The PDK used here is IHP SG13G2 with a modified .lib file: the timing, capacitance and power values were changed, while the .lef, .gds and wire RC files are unchanged. All results below are for the modified .lib, and differ from what the original PDK gives.

===== config.mk =====
export PLATFORM = ihp-sg13g2
export DESIGN_NAME = serial_adder
export DESIGN_NICKNAME = d
export VERILOG_FILES = /design/src/rtl/serial_adder_pkg.sv /design/src/rtl/fullAdder.sv /design/src/rtl/serial_adder.sv
export SDC_FILE = /design/constraint.sdc
export NUM_CORES = 1
export LEC_CHECK = 0
export ABC_AREA = 1
export BUFFER_PORTS_ARGS = -buffer_cell sg13g2_buf_4
export CORE_UTILIZATION = 45
export DETAILED_ROUTE_END_ITERATION = 10
export HOLD_SLACK_MARGIN = 0.1
export LIB_FILES = /design/modified/sg13g2_stdcell_typ_1p20V_25C.lib
export PLACE_DENSITY = 0.68
export SLEW_MARGIN = 20
export SYNTH_ARGS = -nofsm -noshare
export SYNTH_HDL_FRONTEND = slang
export SYNTH_SLANG_ARGS = --single-unit

===== constraint.sdc =====
create_clock -name clk -period 22.1 [get_ports clk]
set_input_delay 6.63 -clock clk [delete_from_list [all_inputs] [get_ports clk]]
set_output_delay 6.63 -clock clk [all_outputs]
set_load 0.02 [all_outputs]

===== src/rtl/serial_adder_pkg.sv =====
// Shared definitions for the bit-serial adder/subtractor.
//   sa_state_t   : controller states (IDLE, RUN, DONE)
//   SA_WIDTH_DEF : default operand/result width
package serial_adder_pkg;

    localparam int unsigned SA_WIDTH_DEF = 64;

    typedef enum logic [1:0] {
        IDLE = 2'd0,
        RUN  = 2'd1,
        DONE = 2'd2
    } sa_state_t;

endpackage


===== src/rtl/fullAdder.sv =====
// Team 1-bit full adder cell.
//   a, b, cin : operand bits and carry-in
//   s, cout   : sum bit and carry-out
module fullAdder (
    input  logic a,
    input  logic b,
    input  logic cin,
    output logic s,
    output logic cout
);

    assign s    = a ^ b ^ cin;
    assign cout = (a & b) | (cin & (a ^ b));

endmodule


===== src/rtl/serial_adder.sv =====
// Bit-serial adder/subtractor: one operand bit pair per clock through a
// single full adder cell, result shifted in LSB first.
//   clk, reset        : rising-edge clock, async active-high reset
//   start, a, b, sub  : request pulse and operands (captured in IDLE only)
//   busy, done        : busy in RUN/DONE, done pulses one cycle with result
//   result            : WIDTH-bit modular sum/difference
//   flag_n/z/c/v      : condition flags, built only with SERIAL_ADDER_FLAGS_EN
//                       defined; otherwise tied to 0
module serial_adder
    import serial_adder_pkg::*;
#(
    parameter int unsigned WIDTH = SA_WIDTH_DEF
) (
    input  logic             clk,
    input  logic             reset,
    input  logic             start,
    input  logic [WIDTH-1:0] a,
    input  logic [WIDTH-1:0] b,
    input  logic             sub,
    output logic             busy,
    output logic             done,
    output logic [WIDTH-1:0] result,
    output logic             flag_n,
    output logic             flag_z,
    output logic             flag_c,
    output logic             flag_v
);

    localparam int unsigned CNT_W = $clog2(WIDTH);

    sa_state_t        state_q, state_d;
    logic [WIDTH-1:0] a_sh_q, a_sh_d;
    logic [WIDTH-1:0] b_sh_q, b_sh_d;
    logic [WIDTH-1:0] result_q, result_d;
    logic [CNT_W-1:0] cnt_q, cnt_d;
    logic             sub_q, sub_d;
    logic             carry_q, carry_d;
    logic             busy_q, busy_d;
    logic             done_q, done_d;

    logic             fa_sum;
    logic             fa_cout;
    logic             last_bit;

    // Subtraction is A + ~B + 1: B is inverted here, the +1 is the preset carry.
    fullAdder u_fa (
        .a    (a_sh_q[0]),
        .b    (b_sh_q[0] ^ sub_q),
        .cin  (carry_q),
        .s    (fa_sum),
        .cout (fa_cout)
    );

    assign last_bit = (cnt_q == CNT_W'(WIDTH - 1));

    // Next-state and datapath
    always_comb begin
        state_d  = state_q;
        a_sh_d   = a_sh_q;
        b_sh_d   = b_sh_q;
        result_d = result_q;
        cnt_d    = cnt_q;
        sub_d    = sub_q;
        carry_d  = carry_q;

        unique case (state_q)
            IDLE: begin
                if (start) begin
                    a_sh_d  = a;
                    b_sh_d  = b;
                    sub_d   = sub;
                    carry_d = sub;
                    cnt_d   = '0;
                    state_d = RUN;
                end
            end
            RUN: begin
                result_d = {fa_sum, result_q[WIDTH-1:1]};
                a_sh_d   = a_sh_q >> 1;
                b_sh_d   = b_sh_q >> 1;
                carry_d  = fa_cout;
                cnt_d    = cnt_q + CNT_W'(1);
                if (last_bit) begin
                    state_d = DONE;
                end
            end
            DONE: begin
                state_d = IDLE;
            end
            default: begin
                state_d = IDLE;
            end
        endcase

        busy_d = (state_d != IDLE);
        done_d = (state_d == DONE);
    end

    // State and datapath registers
    always_ff @(posedge clk or posedge reset) begin
        if (reset) begin
            state_q  <= IDLE;
            a_sh_q   <= '0;
            b_sh_q   <= '0;
            result_q <= '0;
            cnt_q    <= '0;
            sub_q    <= 1'b0;
            carry_q  <= 1'b0;
            busy_q   <= 1'b0;
            done_q   <= 1'b0;
        end else begin
            state_q  <= state_d;
            a_sh_q   <= a_sh_d;
            b_sh_q   <= b_sh_d;
            result_q <= result_d;
            cnt_q    <= cnt_d;
            sub_q    <= sub_d;
            carry_q  <= carry_d;
            busy_q   <= busy_d;
            done_q   <= done_d;
        end
    end

    assign busy   = busy_q;
    assign done   = done_q;
    assign result = result_q;

`ifdef SERIAL_ADDER_FLAGS_EN
    logic msb_cin_q, msb_cin_d;
    logic flag_n_q, flag_n_d;
    logic flag_z_q, flag_z_d;
    logic flag_c_q, flag_c_d;
    logic flag_v_q, flag_v_d;

    // Flags are computed from the MSB step, when carry_q is the MSB carry-in.
    always_comb begin
        msb_cin_d = msb_cin_q;
        flag_n_d  = flag_n_q;
        flag_z_d  = flag_z_q;
        flag_c_d  = flag_c_q;
        flag_v_d  = flag_v_q;
        if (state_q == RUN && last_bit) begin
            msb_cin_d = carry_q;
            flag_n_d  = fa_sum;
            flag_z_d  = (result_d == '0);
            flag_c_d  = fa_cout;
            flag_v_d  = carry_q ^ fa_cout;
        end
    end

    always_ff @(posedge clk or posedge reset) begin
        if (reset) begin
            msb_cin_q <= 1'b0;
            flag_n_q  <= 1'b0;
            flag_z_q  <= 1'b0;
            flag_c_q  <= 1'b0;
            flag_v_q  <= 1'b0;
        end else begin
            msb_cin_q <= msb_cin_d;
            flag_n_q  <= flag_n_d;
            flag_z_q  <= flag_z_d;
            flag_c_q  <= flag_c_d;
            flag_v_q  <= flag_v_d;
        end
    end

    assign flag_n = flag_n_q;
    assign flag_z = flag_z_q;
    assign flag_c = flag_c_q;
    assign flag_v = flag_v_q;
`else
    assign flag_n = 1'b0;
    assign flag_z = 1'b0;
    assign flag_c = 1'b0;
    assign flag_v = 1'b0;
`endif

endmodule


===== ihp-sg13g2_excerpts/config.mk =====
# Excerpt of ihp-sg13g2/config.mk
# The design's config.mk overrides what is set with ?=.
export DONT_USE_CELLS += \
sg13g2_lgcp_1 \
sg13g2_sighold \
sg13g2_slgcp_1 \
sg13g2_dfrbp_2
export CORE_MARGIN ?= 17.5
export PLACE_DENSITY ?= 0.65
export MIN_ROUTING_LAYER    ?= Metal2
export MAX_ROUTING_LAYER    ?= Metal5

===== ihp-sg13g2_excerpts/tech.lef =====
# Excerpt of ihp-sg13g2/lef/sg13g2_tech.lef
LAYER Metal1
  TYPE ROUTING ;
  DIRECTION HORIZONTAL ;
  PITCH 0.42 ;
  WIDTH 0.16 ;
END Metal1
LAYER Metal2
  TYPE ROUTING ;
  DIRECTION VERTICAL ;
  PITCH 0.48 ;
  WIDTH 0.20 ;
END Metal2
LAYER Metal3
  TYPE ROUTING ;
  DIRECTION HORIZONTAL ;
  PITCH 0.42 ;
  WIDTH 0.20 ;
END Metal3
LAYER Metal4
  TYPE ROUTING ;
  DIRECTION VERTICAL ;
  PITCH 0.48 ;
  WIDTH 0.20 ;
END Metal4
LAYER Metal5
  TYPE ROUTING ;
  DIRECTION HORIZONTAL ;
  PITCH 0.42 ;
  WIDTH 0.20 ;
END Metal5
# Excerpt of ihp-sg13g2/lef/sg13g2_stdcell.lef
SITE CoreSite
  CLASS CORE ;
  SIZE 0.48 BY 3.78 ;
END CoreSite

===== ihp-sg13g2_excerpts/setRC.tcl =====
# Excerpt of ihp-sg13g2/setRC.tcl
# kohm/um and pF/um, for estimates until the routed wires are extracted.
set_layer_rc -layer Metal2 -resistance 2.53519E-03 -capacitance 1.69121E-04
set_layer_rc -layer Metal3 -resistance 1.54329E-03 -capacitance 1.82832E-04
set_layer_rc -layer Metal4 -resistance 6.31424E-04 -capacitance 1.66454E-04
set_layer_rc -layer Metal5 -resistance 6.84051E-04 -capacitance 8.57431E-05
set_wire_rc -signal -resistance 2.07259E-03 -capacitance 1.73072E-04
set_wire_rc -clock -resistance 2.48603E-03 -capacitance 1.44812E-04

===== ihp-sg13g2_excerpts/modified/cells.lib =====
/* modified .lib: these are not the original PDK's values */
/* Excerpt of the modified library that the flow read. It holds, for a selection of cell families,
   the type with the most total area after synthesis of the first run. Some cells of the worst setup
   path after layout of the first run are included. Some of that path's arcs have their delay table,
   with only the index points near the path's slews and loads. Of an arc's conditions, only those
   that set its delay on the path are kept. Further tables are examples, with their first few index
   points only. Everything else is left out. */
/* /design/modified/sg13g2_stdcell_typ_1p20V_25C.lib (modified) */
library (sg13g2_stdcell_typ_1p20V_25C) {
  delay_model : table_lookup;
  capacitive_load_unit (1,pf);
  leakage_power_unit : "1pW";
  time_unit : "1ns";
  voltage_unit : "1V";
  nom_voltage : 1.2;
  power_lut_template (POWER_7x7ds1) {
    variable_1 : input_transition_time;
    variable_2 : total_output_net_capacitance;
  }
  lu_table_template (TIMING_DELAY_7x7ds1) {
    variable_1 : input_net_transition;
    variable_2 : total_output_net_capacitance;
  }
  power_lut_template (passive_POWER_7x1ds1) {
    variable_1 : input_transition_time;
  }
  cell (sg13g2_a221oi_1) {
    area : 14.5152;
    cell_leakage_power : 93.135;
    pin (Y) {
      direction : "output";
      function : "!((A1*A2)+(B1*B2)+C1)";
      max_capacitance : 0.3;
      timing () {
        related_pin : "B1";
        timing_sense : negative_unate;
        timing_type : combinational;
        when : "(A1 * !A2 * B2 * !C1)";
        cell_fall (TIMING_DELAY_7x7ds1) {
          index_1 ("0.0966, 0.174");
          index_2 ("0.001, 0.0234");
          values ( \
            "0.0841864, 0.199325", \
            "0.106068, 0.24004" \
          );
        }
      }
      internal_power () {
        related_pin : "C1";
        rise_power (POWER_7x7ds1) {
          index_1 ("0.0186, 0.0966, 0.174");
          index_2 ("0.001, 0.0234");
          values ( \
            "0.00504611, 0.0054692", \
            "0.00485211, 0.00514561", \
            "0.00503436, 0.00515231" \
          );
        }
      }
    }
    pin (A1) {
      direction : "input";
      capacitance : 0.00264023;
      rise_capacitance : 0.00261771;
      fall_capacitance : 0.00266275;
    }
    pin (A2) {
      direction : "input";
      capacitance : 0.0026722;
      rise_capacitance : 0.00271518;
      fall_capacitance : 0.00262923;
    }
    pin (B1) {
      direction : "input";
      capacitance : 0.00260283;
      rise_capacitance : 0.00259543;
      fall_capacitance : 0.00261024;
    }
    pin (B2) {
      direction : "input";
      capacitance : 0.00268833;
      rise_capacitance : 0.00274587;
      fall_capacitance : 0.00263079;
    }
    pin (C1) {
      direction : "input";
      capacitance : 0.00254175;
      rise_capacitance : 0.0026107;
      fall_capacitance : 0.0024728;
    }
  }
  cell (sg13g2_buf_1) {
    area : 7.2576;
    pin (X) {
      direction : "output";
      function : "A";
      max_capacitance : 0.3;
      timing () {
        related_pin : "A";
        timing_sense : positive_unate;
        timing_type : combinational;
        cell_rise (TIMING_DELAY_7x7ds1) {
          index_1 ("0.0966, 0.174, 0.3294");
          index_2 ("0.001, 0.0234, 0.039");
          values ( \
            "0.114505, 0.205935, 0.266167", \
            "0.143227, 0.235675, 0.295793", \
            "0.183413, 0.279732, 0.339737" \
          );
        }
      }
    }
    pin (A) {
      direction : "input";
      capacitance : 0.00219549;
      rise_capacitance : 0.00222395;
      fall_capacitance : 0.00216703;
    }
  }
  cell (sg13g2_buf_4) {
    area : 14.5152;
    pin (X) {
      direction : "output";
      function : "A";
      max_capacitance : 1.2;
      timing () {
        related_pin : "A";
        timing_sense : positive_unate;
        timing_type : combinational;
        cell_fall (TIMING_DELAY_7x7ds1) {
          index_1 ("0.0186, 0.0966");
          index_2 ("0.001, 0.0936");
          values ( \
            "0.0861735, 0.174771", \
            "0.137786, 0.227776" \
          );
        }
      }
    }
    pin (A) {
      direction : "input";
      capacitance : 0.00359109;
      rise_capacitance : 0.00374342;
      fall_capacitance : 0.00343876;
    }
  }
  cell (sg13g2_buf_8) {
    area : 23.5872;
    cell_leakage_power : 678.836;
    pin (X) {
      direction : "output";
      function : "A";
      max_capacitance : 2.4;
    }
    pin (A) {
      direction : "input";
      capacitance : 0.00830881;
      rise_capacitance : 0.00844758;
      fall_capacitance : 0.00817004;
    }
  }
  cell (sg13g2_dfrbpq_1) {
    area : 48.9888;
    cell_leakage_power : 290.994;
    pin (Q) {
      direction : "output";
      function : "IQ";
      max_capacitance : 0.3;
      timing () {
        related_pin : "CLK";
        timing_sense : non_unate;
        timing_type : rising_edge;
        cell_rise (TIMING_DELAY_7x7ds1) {
          index_1 ("0.0186, 0.0966");
          index_2 ("0.001, 0.0234, 0.039");
          values ( \
            "0.256352, 0.363352, 0.43439", \
            "0.317968, 0.425911, 0.49714" \
          );
        }
      }
    }
    pin (CLK) {
      direction : "input";
      capacitance : 0.00307434;
      rise_capacitance : 0.00329598;
      fall_capacitance : 0.00281577;
      internal_power () {
        rise_power (passive_POWER_7x1ds1) {
          index_1 ("0.0186, 0.0966");
          values ( \
            "0.0113782, 0.0109803" \
          );
        }
      }
    }
    pin (D) {
      direction : "input";
      capacitance : 0.00157578;
      rise_capacitance : 0.00156458;
      fall_capacitance : 0.00158699;
    }
    pin (RESET_B) {
      direction : "input";
      capacitance : 0.00564619;
      rise_capacitance : 0.00565721;
      fall_capacitance : 0.005637;
    }
    ff (IQ,IQN) {
      clear : "RESET_B'";
      clocked_on : "CLK";
      next_state : "D";
    }
  }
  cell (sg13g2_inv_1) {
    area : 5.4432;
    cell_leakage_power : 33.3917;
    pin (Y) {
      direction : "output";
      function : "!(A)";
      max_capacitance : 0.3;
      timing () {
        related_pin : "A";
        timing_sense : negative_unate;
        timing_type : combinational;
        cell_fall (TIMING_DELAY_7x7ds1) {
          index_1 ("0.0186, 0.0966");
          index_2 ("0.0234, 0.039");
          values ( \
            "0.0858564, 0.126864", \
            "0.140241, 0.185024" \
          );
        }
      }
    }
    pin (A) {
      direction : "input";
      capacitance : 0.00263805;
      rise_capacitance : 0.00268566;
      fall_capacitance : 0.00259045;
    }
  }
  cell (sg13g2_mux2_1) {
    area : 18.144;
    cell_leakage_power : 128.096;
    pin (X) {
      direction : "output";
      function : "(!S*A0)+(S*A1)";
      max_capacitance : 0.3;
      timing () {
        related_pin : "A0";
        timing_sense : positive_unate;
        timing_type : combinational;
        cell_rise (TIMING_DELAY_7x7ds1) {
          index_1 ("0.0186, 0.0966");
          index_2 ("0.001, 0.0234, 0.039");
          values ( \
            "0.0909821, 0.172309, 0.223429", \
            "0.13188, 0.213591, 0.264821" \
          );
        }
      }
    }
    pin (A0) {
      direction : "input";
      capacitance : 0.00233566;
      rise_capacitance : 0.00237133;
      fall_capacitance : 0.00229999;
    }
    pin (A1) {
      direction : "input";
      capacitance : 0.00242307;
      rise_capacitance : 0.0024586;
      fall_capacitance : 0.00238755;
    }
    pin (S) {
      direction : "input";
      capacitance : 0.00424226;
      rise_capacitance : 0.00428114;
      fall_capacitance : 0.00420339;
    }
  }
  cell (sg13g2_nand2_1) {
    area : 7.2576;
    pin (Y) {
      direction : "output";
      function : "!(A*B)";
      max_capacitance : 0.3;
      timing () {
        related_pin : "B";
        timing_sense : negative_unate;
        timing_type : combinational;
        cell_rise (TIMING_DELAY_7x7ds1) {
          index_1 ("0.0186, 0.0966");
          index_2 ("0.001, 0.0234");
          values ( \
            "0.0296566, 0.101065", \
            "0.058505, 0.14949" \
          );
        }
      }
    }
    pin (A) {
      direction : "input";
      capacitance : 0.00297251;
      rise_capacitance : 0.00301547;
      fall_capacitance : 0.00292955;
    }
    pin (B) {
      direction : "input";
      capacitance : 0.00306746;
      rise_capacitance : 0.00318891;
      fall_capacitance : 0.00294601;
    }
  }
  cell (sg13g2_nand3b_1) {
    area : 12.7008;
    cell_leakage_power : 111.655;
    pin (Y) {
      direction : "output";
      function : "!(!A_N*B*C)";
      max_capacitance : 0.3;
      internal_power () {
        related_pin : "C";
        rise_power (POWER_7x7ds1) {
          index_1 ("0.0186, 0.0966");
          index_2 ("0.001, 0.0234, 0.039");
          values ( \
            "0.00261809, 0.00263632, 0.00259817", \
            "0.00239924, 0.00252514, 0.00250685" \
          );
        }
      }
    }
    pin (A_N) {
      direction : "input";
      capacitance : 0.00228924;
      rise_capacitance : 0.0023201;
      fall_capacitance : 0.00225837;
    }
    pin (B) {
      direction : "input";
      capacitance : 0.00306228;
      rise_capacitance : 0.00317115;
      fall_capacitance : 0.0029534;
    }
    pin (C) {
      direction : "input";
      capacitance : 0.00307954;
      rise_capacitance : 0.00320448;
      fall_capacitance : 0.00295459;
    }
  }
  cell (sg13g2_nor2_1) {
    area : 7.2576;
    cell_leakage_power : 52.2418;
    pin (Y) {
      direction : "output";
      function : "!(A+B)";
      max_capacitance : 0.3;
    }
    pin (A) {
      direction : "input";
      capacitance : 0.00352719;
      rise_capacitance : 0.00349413;
      fall_capacitance : 0.00356025;
    }
    pin (B) {
      direction : "input";
      capacitance : 0.00338611;
      rise_capacitance : 0.00347161;
      fall_capacitance : 0.00330059;
    }
  }
  cell (sg13g2_nor2_2) {
    area : 10.8864;
    pin (Y) {
      direction : "output";
      function : "!(A+B)";
      max_capacitance : 0.3;
      timing () {
        related_pin : "B";
        timing_sense : negative_unate;
        timing_type : combinational;
        cell_rise (TIMING_DELAY_7x7ds1) {
          index_1 ("0.0966, 0.174");
          index_2 ("0.0234, 0.039");
          values ( \
            "0.210522, 0.284282", \
            "0.255349, 0.335632" \
          );
        }
      }
    }
    pin (A) {
      direction : "input";
      capacitance : 0.00673185;
      rise_capacitance : 0.00667882;
      fall_capacitance : 0.00678489;
    }
    pin (B) {
      direction : "input";
      capacitance : 0.00650101;
      rise_capacitance : 0.0066713;
      fall_capacitance : 0.00633071;
    }
  }
  cell (sg13g2_o21ai_1) {
    area : 9.072;
    cell_leakage_power : 78.5168;
    pin (Y) {
      direction : "output";
      function : "!((A1+A2)*B1)";
      max_capacitance : 0.3;
      timing () {
        related_pin : "A1";
        timing_sense : negative_unate;
        timing_type : combinational;
        cell_rise (TIMING_DELAY_7x7ds1) {
          index_1 ("0.0186, 0.0966");
          index_2 ("0.001, 0.0234");
          values ( \
            "0.0795414, 0.266116", \
            "0.113464, 0.304678" \
          );
        }
      }
    }
    pin (A1) {
      direction : "input";
      capacitance : 0.00380985;
      rise_capacitance : 0.00391452;
      fall_capacitance : 0.00370518;
    }
    pin (A2) {
      direction : "input";
      capacitance : 0.00377488;
      rise_capacitance : 0.00398612;
      fall_capacitance : 0.00356364;
    }
    pin (B1) {
      direction : "input";
      capacitance : 0.00362688;
      rise_capacitance : 0.00372857;
      fall_capacitance : 0.00352519;
    }
  }
  cell (sg13g2_tielo) {
    area : 7.2576;
    cell_leakage_power : 59.5834;
    pin (L_LO) {
      direction : "output";
      function : "0";
    }
  }
}

# results with the modified .lib
Cells and area after synthesis of the first run, for the excerpt's cell types --
Instances and area:
- dfrbpq_1 | count 203, area of all instances 9944.7 um^2
- a221oi_1 | count 126, area of all instances 1828.9 um^2
- nand3b_1 | count 126, area of all instances 1600.3 um^2
- inv_1 | count 267, area of all instances 1453.3 um^2
- mux2_1 | count 61, area of all instances 1106.8 um^2
- buf_8 | count 17, area of all instances 401.0 um^2
- nand2_1 | count 27, area of all instances 196.0 um^2
- buf_1 | count 21, area of all instances 152.4 um^2
- o21ai_1 | count 12, area of all instances 108.9 um^2
- buf_4 | count 3, area of all instances 43.5 um^2
- nor2_1 | count 2, area of all instances 14.5 um^2
- nor2_2 | count 1, area of all instances 10.9 um^2
- tielo | count 1, area of all instances 7.3 um^2
- other types (8) | count 47, area of all instances 471.7 um^2
- all cells | count 914, area of all instances 17340.2 um^2

Cell delays on the worst setup path of the routed design of the first run --
With extracted wires. A load is pins plus wire; the timer also models wire resistance, so a delay can differ from the table's value at that load.
Launch: path type input-to-reg, arrival at the input port 6.6300 ns
Arc by arc:
- buf_4 | timing arc A->X, edges fall->fall, input wire delay 0.0000 ns, slew at the input 0.0001 ns, fanout 1, load capacitance 0.0125 pF, cell delay 0.0848 ns
- nand2_1 | timing arc B->Y, edges fall->rise, input wire delay 0.0003 ns, slew at the input 0.0326 ns, fanout 2, load capacitance 0.0082 pF, cell delay 0.0587 ns
- inv_1 | timing arc A->Y, edges rise->fall, input wire delay 0.0001 ns, slew at the input 0.0525 ns, fanout 8, load capacitance 0.0380 pF, cell delay 0.1492 ns
- nor2_2 | timing arc B->Y, edges fall->rise, input wire delay 0.0002 ns, slew at the input 0.1465 ns, fanout 8, load capacitance 0.0340 pF, cell delay 0.2920 ns
- buf_1 | timing arc A->X, edges rise->rise, input wire delay 0.0004 ns, slew at the input 0.2623 ns, fanout 4, load capacitance 0.0172 pF, cell delay 0.2342 ns
- buf_1 | timing arc A->X, edges rise->rise, input wire delay 0.0002 ns, slew at the input 0.1123 ns, fanout 7, load capacitance 0.0265 pF, cell delay 0.2237 ns
- buf_1 | timing arc A->X, edges rise->rise, input wire delay 0.0004 ns, slew at the input 0.1578 ns, fanout 5, load capacitance 0.0182 pF, cell delay 0.2080 ns
- buf_1 | timing arc A->X, edges rise->rise, input wire delay 0.0002 ns, slew at the input 0.1153 ns, fanout 6, load capacitance 0.0203 pF, cell delay 0.2002 ns
- buf_1 | timing arc A->X, edges rise->rise, input wire delay 0.0003 ns, slew at the input 0.1253 ns, fanout 8, load capacitance 0.0292 pF, cell delay 0.2393 ns
- buf_1 | timing arc A->X, edges rise->rise, input wire delay 0.0002 ns, slew at the input 0.1728 ns, fanout 8, load capacitance 0.0291 pF, cell delay 0.2570 ns
- a221oi_1 | timing arc B1->Y, edges rise->fall, input wire delay 0.0004 ns, slew at the input 0.1728 ns, fanout 1, load capacitance 0.0030 pF, cell delay 0.1175 ns
End of the path: arrival 8.6974 ns, data required time 22.3014 ns, setup slack 13.6040 ns

# results with the modified .lib
==> results.ini, run 1 <==
[setup_path]
start_kind = primary input
rrSetupSlack_ns = 19.09
reg2reg_to = result[17]
startpoint = start
crit_end = b_sh_q[30]
critPathCaptureType = flop
required_ns = 22.30
r2r_cells = 10
path_class = in -> reg
cp_max_fo = 8
r2r-start = done
arrival_ns = 8.70

[die]
die_x_um = 231.3
tap_cells = 0
rows = 51
coreArea_um2 = 37750
die_h_um = 231.3
fp.dieArea_um2 = 53500
io_pins = 202
start_util_pct = 45.93

[route]
wl_metal4_um = 458
routed.top_layer = Metal4
wl_metal3_um = 13960
wl_metal2_um = 16210
wl_per_cell_um = 25.48
drc = 0
drt_iter0_markers = 384
wirelength_um = 30630
postRouteAntennaNets = 0
viasPerCell = 5.663
dr.pass1.iters = 4
vias = 6807

[finish]
nFillCells = 1982
antenna_cells = 0
syn_to_final_growth_pct = 24.90
drive_above_1_share_pct = 19.63
nets = 1333

[yosys]
seq_area_frac_synth_pct = 57.35
synth_top_cell_by_area = dfrbpq_1
yosysWarnings = 1
post-synth-top-area-fraction_pct = 57.35
synth_mux_area_share_pct = 6.383
synth_xor_area_share_pct = 0
yosysUniqueCellTypes = 21
synth-compound-area-share_pct = 11.54
ys_top_cells_by_area = dfrbpq_1, a221oi_1, nand3b_1
synth_ff_type = dfrbpq_1
synth_commonest_cells = inv_1, dfrbpq_1, a221oi_1, nand3b_1, mux2_1
synth_cells = 914
synth-seq-cells = 203
avgSynthCellArea_um2 = 18.97
synth_comb_area_leader = buffers and inverters
syn_area_um2 = 17340
synth.most_common_cell = inv_1
synth-simple-area-share_pct = 10.94

[sta]
post-route-min-period_ns = 8.496
drv_slew = 0
whs_ns = 0.4510
drv_fanout = 0
finalSetupViolations = 0
hold_violations = 0
setup_tns_ns = 0
worst_pin_slew_ns = 0.3502
fmax_mhz = 117.7
period_share_pct = 38.44
maxSlewHeadroom_pct = 86.03
grt_setup_unrepaired = no
clock_skew_ns = 0.01123

[clocking]
clk_pin_slew_worst_paths_ns = 0.04
postCtsResizedCells = 0
cts_setup_buffers = 0
numCtsBuffers = 31
htreeDepth = 2
clk_path_buf_depth = 3
clk_latency_ns = 0.43
cts_tree = built
cts-root-buf = buf_8
cts_sinks = 203
cts-hold-fix-buffers = 0

[place]
port-buffer-count = 197
gp_congestion = 0.5420
place.detailed.hpwl_um = 24640

[global_route]
grt_usage_pct = 7.653
antenna_found_initial = 0
grt_pass1_vias = 7575
gr-total-overflow = 0
grt_start_max_net_pins = 9
grt_pass1_wl_um = 49610

[pwr]
ir_drop_mv = 0.8915
p_per_area_nw_per_um2 = 60.95
p_leak_nw = 1117

[flow_run]
cap_violations = 0

[run_status]
outcome = completed

[hold_path]
min_path_type = reg -> reg
hold_depth = 2

==> power breakdown <==
group | total (mW) | internal (mW) | switching [mW]
Clock | 0.292 | 0.185 | 0.106
Sequential | 0.746 | 0.708 | 0.0381
Combinational | 0.282 | 0.153 | 0.129
Total | 1.32 | 1.05 | 0.273
==> registers in the layout, indices dropped and copies added (netlist names) <==
signal	count
a_sh_q	64
b_sh_q	64
result	64
cnt_q	6
busy	1
carry_q	1
done	1
state_q	1
sub_q	1
==> worst max-delay path, cell delays in order <==
cell and delay (ns):
buf_4 0.08, nand2_1 0.06, inv_1 0.15, nor2_2 0.29, buf_1 0.23, buf_1 0.22
buf_1 0.21, buf_1 0.20, buf_1 0.24, buf_1 0.26, a221oi_1 0.12
==> cell usage in the layout, fill, tap and decap left out <==
| cell type | synthesis | final |
|---|---|---|
| nand2_2 | 1 | 1 |
| tielo | 1 | 4 |
| dfrbpq_1 | 203 | 203 |
| o21ai_1 | 12 | 12 |
| nand3b_1 | 126 | 126 |
| inv_2 | 2 | 2 |
| buf_8 | 17 | 5 |
| buf_4 | 3 | 197 |
| nand4_1 | 1 | 1 |
| nor2_2 | 1 | 1 |
| buf_1 | 21 | 124 |
| a221oi_1 | 126 | 126 |
| mux2_1 | 61 | 61 |
| nand3_1 | 6 | 6 |
| buf_16 | 1 | 29 |
| a21oi_1 | 7 | 7 |
| inv_8 | 1 | 1 |
| inv_1 | 267 | 267 |
| nand2_1 | 27 | 27 |
| nor2_1 | 2 | 2 |
==> cell families (layout without fill, tap and decap cells) <==
logic type             after synthesis  after routing
AND/OR/NAND/NOR                    164            164
multiplexers                        61             61
flip-flops                         203            203
AO/OA/AOI/OAI                      145            145
other                                1              4
buffers and inverters              340            625
==> how the worst min path moves through the flow <==
stage | from | endpoint
after floorplan | cnt_q[5] | cnt_q[5]
after global placement | a_sh_q[34] | a_sh_q[33]
after detailed placement | b_sh_q[47] | b_sh_q[46]
after CTS | b_sh_q[23] | b_sh_q[22]
after global routing | a_sh_q[61] | a_sh_q[60]
final | b_sh_q[8] | b_sh_q[8]
==> cell type report <==
type,count,area [µm²],share of cell area [%]
sequential,203,9945,45.92
multi-input combinational,370,5006,23.11
timing repair buffer,321,3759,17.36
inverter,270,1486,6.861
clock buffer,34,1433,6.618
tie,4,29.03,0.1340
==> through the flow <==
step	area, µm²	utilization, %	cells	power, mW	setup slack (ns)
final	21660	57.37	1202	1.320	13.60
after global routing	21660	57.37	1202	1.378	13.38
after CTS	21660	57.37	1202	1.328	13.62
after detailed placement	20230	53.57	1168	1.037	13.16
after global placement	20230	53.57	1168	1.030	13.23
after floorplan	17360	-	917	0.9484	10.12
==> layer usage <==
| metal | up-vias | global-route usage (%) |
|---|---|---|
| Metal2 | 2954 | 18.67 |
| Metal1 | 3794 | - |
| Metal4 | 0 | 0 |
| Metal5 | - | 0 |
| Metal3 | 59 | 12.56 |
No activity file was read; power rests on OpenSTA's default activity.
==> run 2: changes to the inputs <==
--- a/config.mk
+++ b/config.mk
@@ -11,7 +11,7 @@
 export DETAILED_ROUTE_END_ITERATION = 10
 export HOLD_SLACK_MARGIN = 0.1
 export LIB_FILES = /design/modified/sg13g2_stdcell_typ_1p20V_25C.lib
-export PLACE_DENSITY = 0.68
+export PLACE_DENSITY = 0.71
 export SLEW_MARGIN = 20
 export SYNTH_ARGS = -nofsm -noshare
 export SYNTH_HDL_FRONTEND = slang
==> constraint.sdc (replaced) <==
create_clock -name clk -period 6.95 [get_ports clk]
set_input_delay 2.085 -clock clk [delete_from_list [all_inputs] [get_ports clk]]
set_output_delay 2.085 -clock clk [all_outputs]
set_load 0.02 [all_outputs]
# results with the modified .lib
==> results.ini, run 2 (same netlist as run 1, synthesis figures left out) <==
[global_route]
grt_start_max_net_pins = 9
grt_pass1_wl_um = 49530
grt_pass1_vias = 7511
grt_usage_pct = 7.646
antenna_found_initial = 0
gr-total-overflow = 0

[finish]
nFillCells = 2007
nets = 1333
syn_to_final_growth_pct = 24.91
final_util_pct = 57.37
layout_common_cells = inv_1, dfrbpq_1, buf_4
antenna_cells = 0
drive_above_1_share_pct = 19.72
final_common_cell = inv_1

[clocking]
cts-hold-fix-buffers = 0
cts-root-buf = buf_8
numCtsBuffers = 31
cts_setup_buffers = 0
clk_pin_slew_worst_paths_ns = 0.04
cts_sinks = 203
clk_latency_ns = 0.43
htreeDepth = 2
postCtsResizedCells = 0
clk_path_buf_depth = 3
cts_tree = built

[pwr]
ir_drop_mv = 4.739
power_mw = 4.194
p_per_area_nw_per_um2 = 193.6
p_leak_nw = 1111

[route]
drt_iter0_markers = 383
wirelength_um = 30790
vias = 6757
viasPerCell = 5.621
wl_per_cell_um = 25.62
postRouteAntennaNets = 0
drc = 0
dr.pass1.iters = 4

[sta]
maxSlewHeadroom_pct = 85.57
worst_slack_ns = 3.133
drv_slew = 0
hold_violations = 0
finalSetupViolations = 0
period_share_pct = 54.93
fmax_mhz = 262.0
worst_pin_slew_ns = 0.3618
drv_fanout = 0
clock_skew_ns = 0.01002
grt_setup_unrepaired = no
whs_ns = 0.4505
post-route-min-period_ns = 3.818
setup_tns_ns = 0

[setup_path]
cp_max_fo = 8
path_class = in -> reg
r2r_cells = 11
r2r-start = done
reg2reg_to = b_sh_q[36]
arrival_ns = 4.02
critPathCaptureType = flop
required_ns = 7.15
startpoint = start
rrSetupSlack_ns = 4.48
start_kind = primary input

[die]
rows = 51
fp.dieArea_um2 = 53500
io_pins = 202
die_x_um = 231.3
coreArea_um2 = 37750
die_h_um = 231.3
tap_cells = 0
start_util_pct = 45.93

[flow_run]
cap_violations = 0

[run_status]
outcome = completed

[hold_path]
hold_end = b_sh_q[34]
min-delay-start = b_sh_q[34]
min_path_type = reg -> reg
hold_depth = 2

[place]
gp_congestion = 0.5510
port-buffer-count = 197
place.detailed.hpwl_um = 24660
post-place-ws_ns = 2.657

[run 2: changes by cell type in the layout (fill, tap and decap cells not counted)]
cell / before / now
inv_1: 267 / 266
inv_2: 2 / 3
[run 2: area by class of cell]
cell class	count	area (µm²)	share of cell area, %
Clock buffer	34	1433	6.618
Inverter	270	1488	6.869
Multi-Input combinational cell	370	5006	23.11
Sequential cell	203	9945	45.91
Tie cell	4	29.03	0.1340
Timing Repair Buffer	321	3759	17.36
[run 2: critical path, cell delays in order]
cell and delay, ns:
buf_4 0.10, nand2_1 0.08, inv_1 0.18, buf_1 0.28, buf_1 0.28, buf_1 0.27
buf_1 0.25, buf_1 0.27, nand3b_1 0.13, inv_1 0.06, a221oi_1 0.05
[run 2: metal layers]
layer / wire length, µm / track usage, % / vias up
Metal4: 134 / 0 / 0
Metal5: 0 / 0 / -
Metal1: - / - / 3799
Metal2: 16080 / 17.87 / 2923
Metal3: 14580 / 13.16 / 35
[run 2: worst max path at each step]
| stage | endpoint | depth (start not counted) |
|---|---|---|
| detailed placement | b_sh_q[2] | 11 |
| global route | b_sh_q[36] | 11 |
| floorplan | a_sh_q[0] | 1 |
| global placement | b_sh_q[35] | 11 |
| CTS | b_sh_q[2] | 11 |
| finish | b_sh_q[36] | 11 |
[run 2: metrics by stage]
step	area, µm²	cells
finish	21660	1202
detailed placement	20230	1168
CTS	21660	1202
global route	21660	1202
floorplan	17360	917
global placement	20230	1168
[run 2: power by group]
group	switching [mW]	total [mW]	internal, mW
Combinational	0.416	0.904	0.488
Clock	0.335	0.924	0.588
Sequential	0.116	2.37	2.25
Total	0.866	4.19	3.33
==> run 3: changes to the inputs <==
--- a/config.mk
+++ b/config.mk
@@ -11,7 +11,7 @@
 export DETAILED_ROUTE_END_ITERATION = 10
 export HOLD_SLACK_MARGIN = 0.1
 export LIB_FILES = /design/modified/sg13g2_stdcell_typ_1p20V_25C.lib
-export PLACE_DENSITY = 0.71
+export PLACE_DENSITY = 0.68
 export SLEW_MARGIN = 20
 export SYNTH_ARGS = -nofsm -noshare
 export SYNTH_HDL_FRONTEND = slang
==> constraint.sdc (replaced) <==
create_clock -name clk -period 3.83 [get_ports clk]
set_input_delay 1.149 -clock clk [delete_from_list [all_inputs] [get_ports clk]]
set_output_delay 1.149 -clock clk [all_outputs]
set_load 0.02 [all_outputs]
# results with the modified .lib
==> results.ini, run 3 (same netlist as run 1, synthesis figures left out) <==
[place]
place.detailed.hpwl_um = 24610
gp_congestion = 0.5514
port-buffer-count = 197

[clocking]
cts-hold-fix-buffers = 0
clk_pin_slew_worst_paths_ns = 0.04
cts_setup_buffers = 0
cts_sinks = 203
cts_tree = built
clk_latency_ns = 0.43
htreeDepth = 2
postCtsResizedCells = 0
numCtsBuffers = 31
cts-root-buf = buf_8
clk_path_buf_depth = 3

[sta]
fmax_mhz = 366.6
worst_pin_slew_ns = 0.3273
maxSlewHeadroom_pct = 86.95
setup_tns_ns = 0
whs_ns = 0.4524
drv_fanout = 0
post-route-min-period_ns = 2.728
finalSetupViolations = 0
hold_violations = 0
period_share_pct = 71.22
clock_skew_ns = 0.007377
drv_slew = 0
grt_setup_unrepaired = no

[run_status]
outcome = completed

[global_route]
gr-total-overflow = 0
grt_pass1_wl_um = 49910
grt_usage_pct = 7.669
grt_start_max_net_pins = 9
grt_pass1_vias = 7598
antenna_found_initial = 0

[die]
coreArea_um2 = 37750
die_x_um = 231.3
start_util_pct = 45.93
tap_cells = 0
rows = 51
die_h_um = 231.3
fp.dieArea_um2 = 53500
io_pins = 202

[route]
viasPerCell = 5.646
postRouteAntennaNets = 0
wl_per_cell_um = 25.29
wirelength_um = 30720
drt_iter0_markers = 359
drc = 0
dr.pass1.iters = 4
vias = 6860

[setup_path]
arrival_ns = 2.96
required_ns = 4.06
start_kind = flop
path_class = reg -> reg
rrSetupSlack_ns = 1.10
cp_max_fo = 8
critPathCaptureType = flop

[pwr]
p_leak_nw = 1115
ir_drop_mv = 5.406
p_per_area_nw_per_um2 = 349.6

[finish]
antenna_cells = 0
final_util_pct = 57.65
nets = 1346
syn_to_final_growth_pct = 25.52
layout_common_cells = inv_1, dfrbpq_1, buf_4
final_common_cell = inv_1
drive_above_1_share_pct = 19.84

[flow_run]
cap_violations = 0

[hold_path]
min_path_type = reg -> reg

[run 3: stage by stage]
| stage | area, µm² | power (mW) | std cells | setup WS, ns |
|---|---|---|---|---|
| 3_3_place_gp | 20330 | 5.941 | 1181 | 0.8385 |
| 5_1_grt | 21770 | 7.945 | 1215 | 0.8303 |
| 4_1_cts | 21770 | 7.665 | 1215 | 1.063 |
| 2_1_floorplan | 17370 | 5.426 | 917 | 1.023 |
| 6_report | 21770 | 7.610 | 1215 | 1.102 |
| 3_5_place_dp | 20330 | 5.983 | 1181 | 0.7849 |
[run 3: critical path, stage by stage (launching register included)]
cell and delay (ns):
dfrbpq_1 0.32, inv_2 0.08, nand2_2 0.08, buf_1 0.25, buf_1 0.31, buf_1 0.32
buf_1 0.30, buf_1 0.30, buf_1 0.32, mux2_1 0.25
[run 3: final timing paths]
kind | from | endpoint | cells after the start
max | done | result[16] | 9
min | b_sh_q[10] | b_sh_q[10] | 2
max reg2reg | done | result[16] | 9
min reg2reg | b_sh_q[10] | b_sh_q[10] | 2
max in group asynchronous | reset | b_sh_q[56] | 5
min in group asynchronous | reset | result[52] | 3
[run 3: final cells by class]
| type | count | area (µm²) |
|---|---|---|
| sequential | 203 | 9945 |
| fill | 1944 | 15990 |
| timing repair buffer | 334 | 3861 |
| multi-input combinational | 370 | 5006 |
| tie | 4 | 29.03 |
| inverter | 270 | 1491 |
| clock buffer | 34 | 1433 |
[run 3: per-layer routing]
metal	up-vias	GRT usage [%]	wire length, µm
Metal3	60	12.67	14210
Metal1	3827	-	-
Metal2	2973	18.60	16190
Metal5	-	0	0
Metal4	0	0	319
[run 3: report_power, final]
part	switching (mW)	internal, mW
clock network	0.614	1.07
logic	0.746	0.890
registers	0.208	4.08
total	1.57	6.04
